<file path="src/rtl/hi_xcorr_pkg.sv">
// Shared definitions for the HF I/Q cross-correlator: rate encodings, window geometry,
// elaboration-time sanity checks and the signed saturation helper.
package hi_xcorr_pkg;

    localparam logic [1:0] RATE_D2  = 2'd0;
    localparam logic [1:0] RATE_D4  = 2'd1;
    localparam logic [1:0] RATE_D8  = 2'd2;
    localparam logic [1:0] RATE_D16 = 2'd3;

    function automatic int unsigned window_len(input int unsigned cyc, input int unsigned half_log2);
        return cyc << (half_log2 + 1);
    endfunction

    function automatic int unsigned bit_period(input int unsigned w, input int unsigned out_w);
        return w / (2 * out_w);
    endfunction

    function automatic bit is_pow2_ge2(input int unsigned v);
        return (v >= 2) && ((v & (v - 1)) == 0);
    endfunction

    function automatic bit acc_fits(input int unsigned acc_w, input int unsigned adc_w,
                                    input int unsigned w);
        return acc_w >= adc_w + $clog2(w) + 1;
    endfunction

    // Clamp v into the n-bit two's complement range; result is sign-extended to 64 bits.
    function automatic logic signed [63:0] sat(input logic signed [63:0] v, input int unsigned n);
        logic signed [63:0] hi;
        logic signed [63:0] lo;
        hi = (64'sd1 <<< (n - 1)) - 64'sd1;
        lo = -(64'sd1 <<< (n - 1));
        if (v > hi) return hi;
        if (v < lo) return lo;
        return v;
    endfunction

endpackage

</file>
<file path="src/rtl/hi_am_hysteresis.sv">
// AM hysteresis bit: set by a full-scale sample, cleared by a zero sample, and forced
// high again after HYST_TIMEOUT consecutive samples spent low.
module hi_am_hysteresis
    import hi_xcorr_pkg::*;
#(
    parameter int unsigned ADC_W        = 8,
    parameter int unsigned HYST_TIMEOUT = 4095
) (
    input  logic             i_clk,
    input  logic             i_reset,
    input  logic             i_en,
    input  logic [ADC_W-1:0] i_adc,
    output logic             o_am
);

    localparam int unsigned CNT_W = $clog2(HYST_TIMEOUT + 1);

    logic             r_am;
    logic [CNT_W-1:0] r_cnt;

    always_ff @(posedge i_clk) begin
        if (i_reset) begin
            r_am  <= 1'b0;
            r_cnt <= '0;
        end else if (i_en) begin
            if (&i_adc) begin
                r_am  <= 1'b1;
                r_cnt <= '0;
            end else if (~|i_adc || !r_am) begin
                // this sample is spent low; the timeout sample itself re-arms the bit
                if (r_cnt == CNT_W'(HYST_TIMEOUT - 1)) begin
                    r_am  <= 1'b1;
                    r_cnt <= '0;
                end else begin
                    r_am  <= 1'b0;
                    r_cnt <= r_cnt + CNT_W'(1);
                end
            end
        end
    end

    assign o_am = r_am;

endmodule

</file>
<file path="src/rtl/hi_xcorr_iq_gen.sv">
// HF reader I/Q cross-correlator: divides the carrier into an ADC clock, correlates samples
// against square-wave I/Q subcarrier references and shifts saturated window results out over SSP.
module hi_xcorr_iq_gen
    import hi_xcorr_pkg::*;
#(
    parameter int unsigned ADC_W        = 8,
    parameter int unsigned HALF_LOG2    = 3,
    parameter int unsigned CYC_PER_RPT  = 4,
    parameter int unsigned ACC_W        = 16,
    parameter int unsigned OUT_W        = 8,
    parameter int unsigned SHIFT        = 6,
    parameter int unsigned HYST_TIMEOUT = 4095
) (
    input  logic             ck_1356meg,
    input  logic             reset,
    input  logic [ADC_W-1:0] adc_d,
    input  logic [1:0]       rate_sel,
    input  logic             snoop,
    output logic             adc_clk,
    output logic             ssp_clk,
    output logic             ssp_frame,
    output logic             ssp_din,
    output logic             dbg
);

    localparam int unsigned W    = window_len(CYC_PER_RPT, HALF_LOG2);
    localparam int unsigned B    = bit_period(W, OUT_W);
    localparam int unsigned K_W  = $clog2(W);
    localparam int unsigned BL   = $clog2(B);
    localparam int unsigned SR_W = 2 * OUT_W;

    if (!is_pow2_ge2(B) || (B * SR_W != W)) begin : g_bad_bit_period
        $error("hi_xcorr_iq_gen: W/(2*OUT_W) must be a power of two >= 2 (W=%0d)", W);
    end
    if (!acc_fits(ACC_W, ADC_W, W)) begin : g_bad_acc_w
        $error("hi_xcorr_iq_gen: ACC_W=%0d too narrow for window of %0d samples", ACC_W, W);
    end
    if (HALF_LOG2 < 1) begin : g_bad_half
        $error("hi_xcorr_iq_gen: HALF_LOG2 must be >= 1");
    end

    logic [3:0] r_p;
    logic [1:0] r_rate;
    logic       r_adc_clk;
    logic [3:0] w_p_last;
    logic [3:0] w_half;
    logic       w_sample_en;

    always_comb begin
        w_p_last = 4'd1;
        w_half   = 4'd1;
        case (r_rate)
            RATE_D2:  begin w_p_last = 4'd1;  w_half = 4'd1; end
            RATE_D4:  begin w_p_last = 4'd3;  w_half = 4'd2; end
            RATE_D8:  begin w_p_last = 4'd7;  w_half = 4'd4; end
            default:  begin w_p_last = 4'd15; w_half = 4'd8; end
        endcase
    end

    assign w_sample_en = (r_p == w_half);

    // rate_sel is only taken at the period wrap so an adc_clk period is never cut short
    always_ff @(posedge ck_1356meg) begin
        if (reset) begin
            r_p       <= '0;
            r_rate    <= rate_sel;
            r_adc_clk <= 1'b0;
        end else begin
            r_adc_clk <= (r_p < w_half);
            if (r_p == w_p_last) begin
                r_p    <= '0;
                r_rate <= rate_sel;
            end else begin
                r_p <= r_p + 4'd1;
            end
        end
    end

    logic [K_W-1:0]          r_k;
    logic signed [ACC_W-1:0] r_acc_i;
    logic signed [ACC_W-1:0] r_acc_q;
    logic signed [ACC_W-1:0] w_x;
    logic [K_W-1:0]          w_k_q;
    logic                    w_sign_i;
    logic                    w_sign_q;
    logic signed [ACC_W-1:0] w_sh_i;
    logic signed [ACC_W-1:0] w_sh_q;
    logic [OUT_W-1:0]        w_rep_i;
    logic [OUT_W-1:0]        w_rep_q;
    logic                    w_am;
    logic                    r_am_prev;

    assign w_x      = ACC_W'(adc_d);
    assign w_k_q    = r_k + K_W'(1 << (HALF_LOG2 - 1));
    assign w_sign_i = r_k[HALF_LOG2];
    assign w_sign_q = w_k_q[HALF_LOG2];
    assign w_sh_i   = r_acc_i >>> SHIFT;
    assign w_sh_q   = r_acc_q >>> SHIFT;

    always_comb begin
        if (snoop) begin
            w_rep_i = {(OUT_W-1)'(sat(64'(w_sh_i), OUT_W - 1)), r_am_prev};
            w_rep_q = {(OUT_W-1)'(sat(64'(w_sh_q), OUT_W - 1)), w_am};
        end else begin
            w_rep_i = OUT_W'(sat(64'(w_sh_i), OUT_W));
            w_rep_q = OUT_W'(sat(64'(w_sh_q), OUT_W));
        end
    end

    hi_am_hysteresis #(
        .ADC_W       (ADC_W),
        .HYST_TIMEOUT(HYST_TIMEOUT)
    ) u_am (
        .i_clk  (ck_1356meg),
        .i_reset(reset),
        .i_en   (w_sample_en),
        .i_adc  (adc_d),
        .o_am   (w_am)
    );

    logic [SR_W-1:0] r_sr;
    logic            r_ssp_clk;
    logic            r_frame;
    logic [BL-1:0]   w_kb;

    assign w_kb = r_k[BL-1:0];

    always_ff @(posedge ck_1356meg) begin
        if (reset) begin
            r_k       <= '0;
            r_acc_i   <= '0;
            r_acc_q   <= '0;
            r_am_prev <= 1'b0;
            r_sr      <= '0;
            r_ssp_clk <= 1'b0;
            r_frame   <= 1'b0;
        end else if (w_sample_en) begin
            if (r_k == '0) begin
                r_acc_i <= w_x;
                r_acc_q <= w_x;
            end else begin
                r_acc_i <= w_sign_i ? r_acc_i - w_x : r_acc_i + w_x;
                r_acc_q <= w_sign_q ? r_acc_q - w_x : r_acc_q + w_x;
            end
            r_k <= (r_k == K_W'(W - 1)) ? '0 : r_k + K_W'(1);

            if (r_k == K_W'(W / 2 - 1)) r_am_prev <= w_am;

            if (r_k == '0) begin
                r_sr <= {w_rep_i, w_rep_q};
            end else if (w_kb == '0) begin
                r_sr <= {r_sr[SR_W-2:0], 1'b0};
            end
            if (w_kb == '0) begin
                r_ssp_clk <= 1'b1;
            end else if (w_kb == BL'(B / 2)) begin
                r_ssp_clk <= 1'b0;
            end
            r_frame <= (r_k < K_W'(B));
        end
    end

    assign adc_clk   = r_adc_clk;
    assign ssp_clk   = r_ssp_clk;
    assign ssp_frame = r_frame;
    assign ssp_din   = r_sr[SR_W-1];
    assign dbg       = r_k[HALF_LOG2];

endmodule

</file>
<file path="config.mk">
export PLATFORM = asap7
export DESIGN_NAME = hi_xcorr_iq_gen
export DESIGN_NICKNAME = d
export VERILOG_FILES = /design/src/rtl/hi_xcorr_pkg.sv /design/src/rtl/hi_am_hysteresis.sv /design/src/rtl/hi_xcorr_iq_gen.sv
export SDC_FILE = /design/constraint.sdc
export NUM_CORES = 1
export LEC_CHECK = 0
export BUFFER_PORTS_ARGS = -buffer_cell BUFx4_ASAP7_75t_R
export CAP_MARGIN = 10
export CORE_AREA = 2 2 14.3 14.5
export CORNER = TC
export DETAILED_ROUTE_END_ITERATION = 6
export DIE_AREA = 0 0 16.3 16.5
export GPL_TIMING_DRIVEN = 0
export PLACE_DENSITY = 0.78
export SLEW_MARGIN = 15
export SYNTH_ARGS = -nofsm -noshare
export SYNTH_HDL_FRONTEND = slang
export SYNTH_SLANG_ARGS = --single-unit
</file>
<file path="constraint.sdc">
# times in ps, capacitances in fF
create_clock -name ck_1356meg -period 1110 [get_ports ck_1356meg]
set_input_delay 55.5 -clock ck_1356meg [delete_from_list [all_inputs] [get_ports ck_1356meg]]
set_output_delay 55.5 -clock ck_1356meg [all_outputs]
set_load 3 [all_outputs]
</file>
* Yosys cells after proc, flatten, opt, wreduce, memory -nomap -nowiden
Cells that the tools add are included.
Storage, ports and cells: flip-flop bits (word level) 77, bits of input ports 13, logic and storage cells 112
Cells by class: add/subtract/negate cells 8, order comparisons 10, equality and inequality tests 8, muxes and demuxes 57, reduce and logical (&&, ||, !) cells 17
Operator list (count):
- $mux W16 | 6
- $mux W8 | 10
- $mux W7 | 8
- $mux W12 | 3
- $add A16 B9 Y16 | 2
- $sub A16 B9 Y16 | 2
- $mux W1 | 25
- $pmux W4 S3 | 2
- $gt A10 B7 Y1 const B | 2
- $gt A10 B8 Y1 const B | 2
- $lt A10 B7 Y1 const B | 2
- $lt A10 B8 Y1 const B | 2
- $add A12 B1 Y12 const B | 1
- $eq A12 B12 Y1 const B | 1
- $eq A4 B4 Y1 | 2
- $reduce_and A2 Y1 | 4
- $reduce_and A8 Y1 | 1
- $reduce_bool A2 Y1 | 4
- $reduce_or A8 Y1 | 1
- $add A6 B1 Y6 const B | 1
- $eq A6 B5 Y1 const B | 1
- $eq A6 B6 Y1 const B | 1
- $logic_not A6 Y1 | 1
- $lt A6 B3 Y1 const B | 1
- 11 further kinds | 15

* Longest topological paths before layout
Gate-level depths: netlist of the first run.
word-level depth 9, gate-level depth with buffers 16, gate-level depth less buffers 14

* Modules after synthesis
Synthesis of the first run repeated with hierarchy kept, for this count alone.
Unflattened totals: cells, all modules 732, area, all modules 89.375 um^2
Modules (own cells, without submodules):
- hi_xcorr_iq_gen | times used 1, cells each 636, area an instance 78.149 um^2, seq. area each 18.662 um^2
- hi_am_hysteresis | times used 1, cells each 96, area an instance 11.227 um^2, seq. area each 3.791 um^2

* Least setup slack after synthesis of the first run
No wires, ideal clock.
path kind reg2reg, start register r_k[2], end register r_acc_q[15], library setup time 14.0 ps, arrival 525.8 ps, setup slack 570.3 ps, stages on the path, launching flop included 16, path buffers 1, path through DFFHQNx1 > XNOR2x2 > BUFx3 > NAND2x1 > XNOR2x2 > FAx1 > INVx1 > FAx1 > AND5x1 > OA31x2 > AO211x2 > AND2x2 > AND4x1 > AO32x1 > AND4x1 > OR3x2
On the way: word-level cells in the longest chain between the ends 3, elaborated cells on any way between the ends 4, classes of those cells add/sub (1); mux (2); reduce/logical (1)
RTL lines:
- from (decl) | line hi_xcorr_iq_gen.sv:79 | logic [K_W-1:0] r_k;
- from (signal assigned) | line hi_xcorr_iq_gen.sv:145 | r_k <= (r_k == K_W'(W - 1)) ? '0 : r_k + K_W'(1);
- $add A4 B3 Y4 | line hi_xcorr_iq_gen.sv:94 | assign w_k_q = r_k + K_W'(1 << (HALF_LOG2 - 1));
- $mux W16 | line hi_xcorr_iq_gen.sv:143 | r_acc_q <= w_sign_q ? r_acc_q - w_x : r_acc_q + w_x;
- $mux W16 * | line hi_xcorr_iq_gen.sv:138 | if (r_k == '0) begin
- to (signal assigned) | line hi_xcorr_iq_gen.sv:140 | r_acc_q <= w_x;
- to (signal assigned) | line hi_xcorr_iq_gen.sv:143
- to (decl) | line hi_xcorr_iq_gen.sv:81 | logic signed [ACC_W-1:0] r_acc_q;
Every way passes the cells marked *; elsewhere a longest branch is shown, timed or not. A chain may end at the register's enable or synchronous reset.

* Worst setup path in the final report of the first run
Same ends and word-level chain as after synthesis.

==> results_dict.tcl, run 1 <==
set metrics [dict create \
    cp_data_arrival_time_ps 644 \
    path_class "flop to flop" \
    setup_slack_ps 521 \
    area_growth_pct 6.57 \
    die-area_um2 269 \
    dr.first_iter.drc_count 221 \
    core_um2 148 \
    synthFlopType "DFFHQNx1" \
    r2r_end "r_acc_q[15]$_SDFFE_PP0P_" \
    cts_tree "done" \
    initial_core_util 0.593 \
    slew_headroom 0.741 \
    first_pass_iters 4 \
    fill_cells 784 \
    yosysTopAreaCell "DFFHQNx1" \
    synth_cell_types 45 \
    cts-root-buf "BUFx4" \
    vdd_drop_max_mv 0.825 \
    synth-seq-cells 77 \
    cts_buffers 9 \
    slew_viol_final 0 \
    status "finished, final reports clean" \
    p_leak_uw 0.0873 \
    setup.worst_path.end_class "flop" \
    track_usage 0.0828 \
    diodes 0 \
    yosys_warnings 1 \
    cts.sink_count 77 \
    clk_pin_slew_ps 28 \
    placed_cells_incl_taps 809 \
    ios 18 \
    maxCapViolations 0 \
    htreeDepth 3 \
    hold_depth 2 \
    r2r_cells 15 \
    crit_buf_inv 2 \
    hpwl_mm 1.35 \
    finalSetupViolCount 0 \
    grt_pass1_wl_mm 2.91 \
    rows 45 \
    drc_errors 0 \
    critical-path-top-delay-family "simple AND/OR/NAND/NOR gates" \
    die_w_um 16.3 \
    io_buffer_count 12 \
    ys_seq_area_frac 0.255 \
    fin_cells 825 \
    fin_skew_ps 4.67 \
    dp_slack_ps 530 \
    syn_inst 707 \
    nets 747 \
    worst_hold_path_type "input pin to flop" \
    fin_crit_sh 0.530 \
    hold_path.startpoint "rate_sel[0]" \
    gp_congestion 0.608 \
    slowest_stage "DFFHQNx1" \
    path_cells "XNOR2x2 > BUFx3 > NAND2x1 > XNOR2x2 > FAx1 > INVx1 > FAx1 > AND5x1 > OA31x2 > AO211x2 > AND2x2 > AND4x1 > AO32x1 > AND4x1 > OR3x2" \
    max_freq_mhz 1700 \
    hold_viol_final 0 \
    critPathLaunchType "flop" \
    die_h_um 16.5 \
    drive_above_1_share 0.384 \
    synth_area_um2 87.9 \
    synthTopCellsByArea "DFFHQNx1, XNOR2x2, AO21x1" \
    grt_max_degree 15 \
    gr-total-overflow 0 \
    wire_per_inst_um 2.20 \
    yosysTopAreaCellShare 0.255 \
    via_per_inst 7.86 \
    syn_nets 724 \
    r2r-start "r_k[2]$_SDFFE_PP0P_" \
    worst_pin_slew_ps 82.8 \
    cp_max_fo 10 \
    cts_hold_buf 0 \
    ant_nets 0 \
    p_total_uw 230 \
    min_period_ps 589 \
    r2r_slack_ps 521 \
    worstHoldEndpoint "r_rate[0]$_DFFE_PP_" \
    postCtsSetupBuffers 0 \
    insertion_delay_ps 67 \
    wl_mm 1.81 \
    cts_buffer_depth 2 \
    grt_pass1_vias 5928 \
    p_per_area_nw_per_um2 2460 \
    setup_tns_ps 0 \
    syn_avg_cell_area_um2 0.124 \
    cp_data_required_time_ps 1166 \
    post_cts_resized 0 \
    async_flop_share 0 \
    rsz0062_at_grt "false" \
    cpPeakStageDelay_ps 79 \
    num_vias 6482 \
]
[layout make-up]
| cell class | instances | area, um^2 | share of cell area |
|---|---|---|---|
| clock inverters | 5 | 0.496 | 0.00529 |
| flip-flops and latches | 77 | 22.5 | 0.240 |
| repair buffers | 12 | 1.22 | 0.0131 |
| inverters | 51 | 2.23 | 0.0238 |
| well taps | 90 | 2.62 | 0.0280 |
| plain buffers | 50 | 4.01 | 0.0428 |
| multi-input cells | 529 | 59.2 | 0.632 |
| clock buffers | 11 | 1.43 | 0.0152 |
[registers in the layout, summed over array words and instances, names as in the netlist]
signal,cells
ssp_frame,1
r_k,6
r_am_prev,1
r_sr,16
r_acc_i,16
adc_clk,1
u_am.r_cnt,12
r_p,4
r_acc_q,16
ssp_clk,1
u_am.o_am,1
r_rate,2
[cells in the final DEF, fill, tap and decap left out, types with 9 or more instances in the layout]
master    instances
DFFHQNx1         77
INVx1            51
AO21x1           50
OR3x1            43
NAND2x1          42
AND2x2           41
AND3x1           40
BUFx2            40
OA21x2           39
XNOR2x2          35
AOI21x1          32
OA211x2          29
NOR2x1           24
BUFx4            21
OR2x2            15
AOI211x1         15
OAI21x1          14
AND4x1           13
XOR2x2           12
OR4x1             9
AO221x1           9
[stage by stage]
stage | cell area [um^2] | util | hold WS (ps)
floorplan | 87.9 | - | 55.4
global placement | 91.8 | 0.619 | 57.2
detailed placement | 91.8 | 0.619 | 57.2
CTS | 93.7 | 0.632 | 12.2
global route | 93.7 | 0.632 | 10.1
finish | 93.7 | 0.632 | 13.9
[routing by layer]
layer	routed length, um	track usage	vias to the layer above	part of all wire
M2	694	0.190	3508	0.38
M4	176	0.0183	27	0.097
M6	0	0	0	0
M3	917	0.174	394	0.51
M7	0	0	-	0
M5	25	0.0160	0	0.014
M1	-	-	2553	-
[worst max-delay path by stage]
stage | from | endpoint | slack (ps) | cells past startpoint
3_5_place_dp | r_k[2]$_SDFFE_PP0P_ | r_acc_q[15]$_SDFFE_PP0P_ | 530 | 15
6_report | r_k[2]$_SDFFE_PP0P_ | r_acc_q[15]$_SDFFE_PP0P_ | 521 | 15
2_1_floorplan | r_k[2]$_SDFFE_PP0P_ | r_acc_q[15]$_SDFFE_PP0P_ | 570 | 15
5_1_grt | r_k[2]$_SDFFE_PP0P_ | r_acc_q[15]$_SDFFE_PP0P_ | 504 | 15
3_3_place_gp | r_k[2]$_SDFFE_PP0P_ | r_acc_q[15]$_SDFFE_PP0P_ | 535 | 15
4_1_cts | r_k[2]$_SDFFE_PP0P_ | r_acc_q[15]$_SDFFE_PP0P_ | 525 | 15
[kinds of logic (layout without fill, tap and decap cells)]
group / count (synthesis) / count (layout) / synth area share
AO/OA/AOI/OAI: 215 / 215 / 0.293
XOR/XNOR: 52 / 52 / 0.0957
adder cells (fa/ha/maj): 12 / 12 / 0.0212
AND/OR/NAND/NOR: 250 / 250 / 0.264
buffers and inverters: 101 / 129 / 0.0710
flip-flops: 77 / 77 / 0.255
[power by group]
part,internal [uW],switching (uW),total [uW],leakage (uW)
logic,36.0,38.2,74.2,0.0678
clock network,27.1,33.7,60.8,0.00247
registers,90.5,4.63,95.2,0.0170
total,154,76.5,230,0.0873
[Yosys cell counts, drive strengths merged (5+ instances only)]
cell type  instances
OA211             29
OA21              39
AOI21             32
XOR2              12
OR3               44
NAND3              5
DFFHQN            77
AO221             10
INV               51
AO32               6
AO21              50
XNOR2             40
OAI21             14
OR2               15
OR4               10
MAJ                8
NOR2              24
BUF               50
OA31               6
AOI211            15
NAND2             44
AND4              16
AND3              41
AND2              41
Power figures use the tool's default switching activity.
==> run 2, diff against run 1 <==
- CORE_AREA: 2 2 14.3 14.5 -> 2 2 14.6 14.8
- DIE_AREA: 0 0 16.3 16.5 -> 0 0 16.6 16.8
- clock period: 1110 -> 470 ps (I/O delays scaled with it)
==> results_dict.tcl, run 2 (synthesis gave the netlist of run 1 again) <==
set metrics [dict create \
    setup_tns_ps -331 \
    vdd_drop_max_mv 1.57 \
    violations "setup timing" \
    seq_power_share 0.408 \
    maxCapViolations 0 \
    wl_mm 1.88 \
    die_h_um 16.8 \
    path_class "flop to flop" \
    cts_buffer_depth 2 \
    core_um2 156 \
    die-area_um2 279 \
    clkPwrFrac 0.260 \
    hold_viol_final 0 \
    mostFrequentLayoutCells "DFFHQNx1, INVx1, AO21x1" \
    nets 772 \
    p_per_area_nw_per_um2 5700 \
    grt_pass1_wl_mm 2.94 \
    worst_hold_path_type "input pin to flop" \
    grt_pass1_vias 6022 \
    via_per_inst 8.02 \
    worst_pin_slew_ps 84.7 \
    rows 46 \
    dp_slack_ps -87.0 \
    grt_max_degree 13 \
    p_comb_frac 0.332 \
    initial_core_util 0.565 \
    cts-root-buf "BUFx4" \
    status "finished, violations left" \
    fin_crit_sh 1.08 \
    cp_max_fo 4 \
    ant_nets 0 \
    first_pass_iters 4 \
    diodes 0 \
    wire_per_inst_um 2.20 \
    dr.first_iter.drc_count 158 \
    final_common_cell "DFFHQNx1" \
    clk_pin_slew_ps 26 \
    cts_buffers 9 \
    slew_headroom 0.735 \
    drive_above_1_share 0.409 \
    hpwl_mm 1.36 \
    fin_skew_ps 5.17 \
    track_usage 0.0794 \
    fin_cells 852 \
    insertion_delay_ps 66 \
    cts.sink_count 77 \
    cts_tree "done" \
    p_total_uw 551 \
    rsz0062_at_grt "true" \
    p_int_uw 376 \
    drc_errors 0 \
    die_w_um 16.6 \
    reg_top3 "r_acc_i: 16 flops, r_acc_q: 16 flops, r_sr: 16 flops" \
    area_growth_pct 9.78 \
    p_switching_uw 174 \
    io_buffer_count 12 \
    p_leak_uw 0.0924 \
    gp_congestion 0.597 \
    gr-total-overflow 0 \
    max_freq_mhz 1960 \
    num_vias 6833 \
    cp_data_arrival_time_ps 565 \
    setup.worst_path.end_class "flop" \
    critPathLaunchType "flop" \
    p_sw_frac 0.317 \
    setup_slack_ps -39.4 \
    ios 18 \
    placed_cells_incl_taps 811 \
    min_period_ps 509 \
    htreeDepth 3 \
    cp_data_required_time_ps 525 \
    slew_viol_final 0 \
    finalSetupViolCount 15 \
    post-route-util 0.620 \
]
run 2: metal layers:
metal / wire length, um / track usage
M5: 30 / 0.0146
M3: 953 / 0.167
M2: 730 / 0.181
M7: 2 / 0.000821
M6: 0 / 0.000218
M4: 161 / 0.0184
run 2: cell type report:
| cell class | instances | area [um^2] |
|---|---|---|
| Multi-Input combinational cell | 529 | 59.6 |
| Fill cell | 783 | 59.1 |
| Sequential cell | 77 | 22.5 |
| Buffer | 50 | 4.20 |
| Timing Repair Buffer | 37 | 3.38 |
| Tap cell | 92 | 2.68 |
| Inverter | 51 | 2.23 |
| Clock buffer | 14 | 1.78 |
| Clock inverter | 2 | 0.146 |
run 2: timing repair:
item | in CTS | in global routing
endpoints found under the hold margin | 4 | 0
setup endpoints to repair | 15 | 16
resized for setup | 2 | 6
setup buffers | 11 | 8
pin swaps | 12 | 19
hold buffers | 6 | 0
run 2: final timing paths:
check	slack, ps	cells past startpoint	to	from
min reg2reg	58	1	r_sr[15]$_SDFFE_PP0P_	r_sr[15]$_SDFFE_PP0P_
min	7	4	r_acc_q[2]$_SDFFE_PP0P_	adc_d[2]
max	-39	16	r_acc_q[15]$_SDFFE_PP0P_	r_k[3]$_SDFFE_PP0P_
max reg2reg	-39	16	r_acc_q[15]$_SDFFE_PP0P_	r_k[3]$_SDFFE_PP0P_
run 2: critical path, cell delays in order, from the launching register on:
cell and delay [ps]:
DFFHQNx1 56, BUFx6f 21, XNOR2x2 38, BUFx6f 20, NAND2x2 9, XNOR2x2 38, FAx1 21, INVx1 22
FAx1 31, AND5x1 47, OA31x2 31, AO211x2 32, AND2x4 22, AND4x1 29, AO32x1 31, AND4x1 32
OR3x2 17
run 2: stage by stage:
stage	instance area, um^2	hold WS (ps)
6_report	96.5	7.50
5_1_grt	96.5	4.15
4_1_cts	95.4	3.11
3_5_place_dp	92.0	56.5
3_3_place_gp	92.0	56.0
2_1_floorplan	88.1	31.7
run 2: power groups by stage:
stage | Clock [uW] | Sequential (uW) | Combinational [uW]
floorplan | 0 | 232 | 153
global route | 149 | 226 | 189
detailed placement | 0 | 233 | 175
finish | 143 | 225 | 183
CTS | 145 | 225 | 179
global placement | 0 | 233 | 172
==> run 3, diff against run 2 <==
- ABC_AREA: default -> 1
- CORE_AREA: 2 2 14.6 14.8 -> 2 2 14.3 16.9
- DIE_AREA: 0 0 16.6 16.8 -> 0 0 16.3 18.9
==> results_dict.tcl, run 3 <==
set metrics [dict create \
    grt_pass1_wl_mm 3.31 \
    cts.sink_count 77 \
    syn_inst 884 \
    synth_common_cells "INVx1, AOI21x1, NAND2x1" \
    dr.first_iter.drc_count 103 \
    num_vias 7438 \
    syn_avg_cell_area_um2 0.114 \
    r2r_cells 14 \
    wl_m2_um 758 \
    wl_mm 2.02 \
    via_per_inst 7.19 \
    max_freq_mhz 2200 \
    min_period_ps 454 \
    drc_errors 0 \
    cts_tree "done" \
    cp_data_arrival_time_ps 507 \
    drive_above_1_share 0.248 \
    ant_nets 0 \
    grt_max_degree 15 \
    yosysTopAreaCell "DFFHQNx1" \
    htreeDepth 3 \
    final_common_cell "INVx1" \
    gp_congestion 0.597 \
    cp_data_required_time_ps 523 \
    first_pass_iters 4 \
    fin_crit_sh 0.967 \
    initial_core_util 0.568 \
    path_class "flop to flop" \
    cts-root-buf "BUFx4" \
    hold_path.startpoint "adc_d[4]" \
    clk_pin_slew_ps 26 \
    r2r-start "r_k[3]$_SDFFE_PP0P_" \
    r2r_end "r_acc_q[7]$_SDFFE_PP0P_" \
    ys_seq_area_frac 0.222 \
    wire_per_inst_um 1.96 \
    r2r_slack_ps 16 \
    finalSetupViolCount 0 \
    worst_hold_path_type "input pin to flop" \
    post-route-util 0.613 \
    hold_viol_final 0 \
    m4_length_um 129 \
    critPathLaunchType "flop" \
    synth_cell_types 38 \
    maxCapViolations 0 \
    gr-total-overflow 0 \
    p_leak_uw 0.100 \
    area_growth_pct 7.92 \
    yosys_warnings 1 \
    nets 938 \
    setup.worst_path.end_class "flop" \
    vdd_drop_max_mv 2.36 \
    worst_pin_slew_ps 140 \
    status "finished, final reports clean" \
    hpwl_mm 1.60 \
    fin_skew_ps 5.60 \
    yosysTopAreaCellShare 0.222 \
    die_w_um 16.3 \
    reg_top3 "r_acc_i: 16 flops, r_acc_q: 16 flops, r_sr: 16 flops" \
    ios 18 \
    synthTopCellsByArea "DFFHQNx1, AOI21x1, NAND2x1" \
    placed_cells_incl_taps 1004 \
    wl_m3_mm 1.11 \
    die_h_um 18.9 \
    async_flop_share 0 \
    io_buffer_count 12 \
    startpoint "r_k[3]$_SDFFE_PP0P_" \
    core_um2 178 \
    cts_buffers 9 \
    grt_pass1_vias 7040 \
    cp-endpoint "r_acc_q[7]$_SDFFE_PP0P_" \
    diodes 0 \
    synth-seq-cells 77 \
    rows 54 \
    synth_area_um2 101 \
    die-area_um2 308 \
    track_usage 0.0807 \
    cp_max_fo 8 \
    syn_nets 901 \
    cts_buffer_depth 2 \
    p_total_uw 717 \
    top_layer "M5" \
    slew_headroom 0.563 \
    yosysMostFrequentCell "INVx1" \
    synthFlopType "DFFHQNx1" \
    p_per_area_nw_per_um2 6580 \
    fin_cells 1034 \
    slew_viol_final 0 \
    mostFrequentLayoutCells "INVx1, AOI21x1, NAND2x1" \
    insertion_delay_ps 68 \
]
## run 3: critical path, stage by stage (launching register included)
cell and delay (ps):
DFFHQNx1 56, BUFx6f 26, XOR2x2 38, BUFx3 22, INVx3 16, AO21x1 32
FAx1 32, INVx1 21, FAx1 39, NAND3x1 21, AOI21x1 34, AOI21x1 30
XOR2x2 36, AO21x1 23, AOI21x1 12
## run 3: per-stage QoR
stage,hold slack (ps),TNS (ps),cell area [um^2],setup slack (ps)
2_1_floorplan,31.7,0,101,2.74
3_3_place_gp,56.2,-132,105,-36.5
3_5_place_dp,56.6,-156,105,-38.7
4_1_cts,1.19,0,109,6.68
5_1_grt,0.0394,-0.977,109,-0.977
6_report,3.07,0,109,15.6
## run 3: logic make-up (layout without fill, tap and decap cells)
group	count (synthesis)	after routing	synth area share
compound gates	312	312	0.340
buf+inv	161	203	0.0870
flops	77	77	0.222
simple gates	295	295	0.287
xor+xnor	35	35	0.0557
fa+ha+maj	4	4	0.00808
## run 3: worst min path at each step
stage,to,slack [ps],cells past startpoint
floorplan,r_rate[0]$_DFFE_PP_,32,1
global placement,r_rate[1]$_DFFE_PP_,56,2
detailed placement,r_rate[0]$_DFFE_PP_,57,2
CTS,r_acc_q[4]$_SDFFE_PP0P_,1,4
global route,r_acc_q[4]$_SDFFE_PP0P_,0.04,4
finish,r_acc_q[4]$_SDFFE_PP0P_,3,4
## run 3: area by class of cell
type / count / area [um^2]
Buffer: 34 / 3.25
Timing Repair Buffer: 26 / 2.33
Tap cell: 108 / 3.15
Clock buffer: 12 / 1.76
Clock inverter: 4 / 0.598
Inverter: 127 / 5.70
Sequential cell: 77 / 22.5
Fill cell: 975 / 68.9
Multi-Input combinational cell: 646 / 69.8
## run 3: routing by layer
layer | up-vias | GRT usage
M6 | 0 | 0
M2 | 4095 | 0.169
M5 | 0 | 0.0138
M4 | 33 | 0.0205
M1 | 3009 | -
M7 | - | 0
M3 | 301 | 0.183
## run 3: where the power goes
group	total [uW]	switching, uW	internal (uW)	leakage [uW]
clock	156	77.2	78.4	0.00288
combinational	302	181	120	0.0803
sequential	260	23.4	237	0.0171
total	717	282	435	0.100
## run 3: repair_timing
action	in CTS	in global routing
hold endpoints to repair	8	0
endpoints found under the setup margin	7	5
setup buffers	4	2
resized for setup	2	5
hold buffers	8	0
pin swaps	4	7
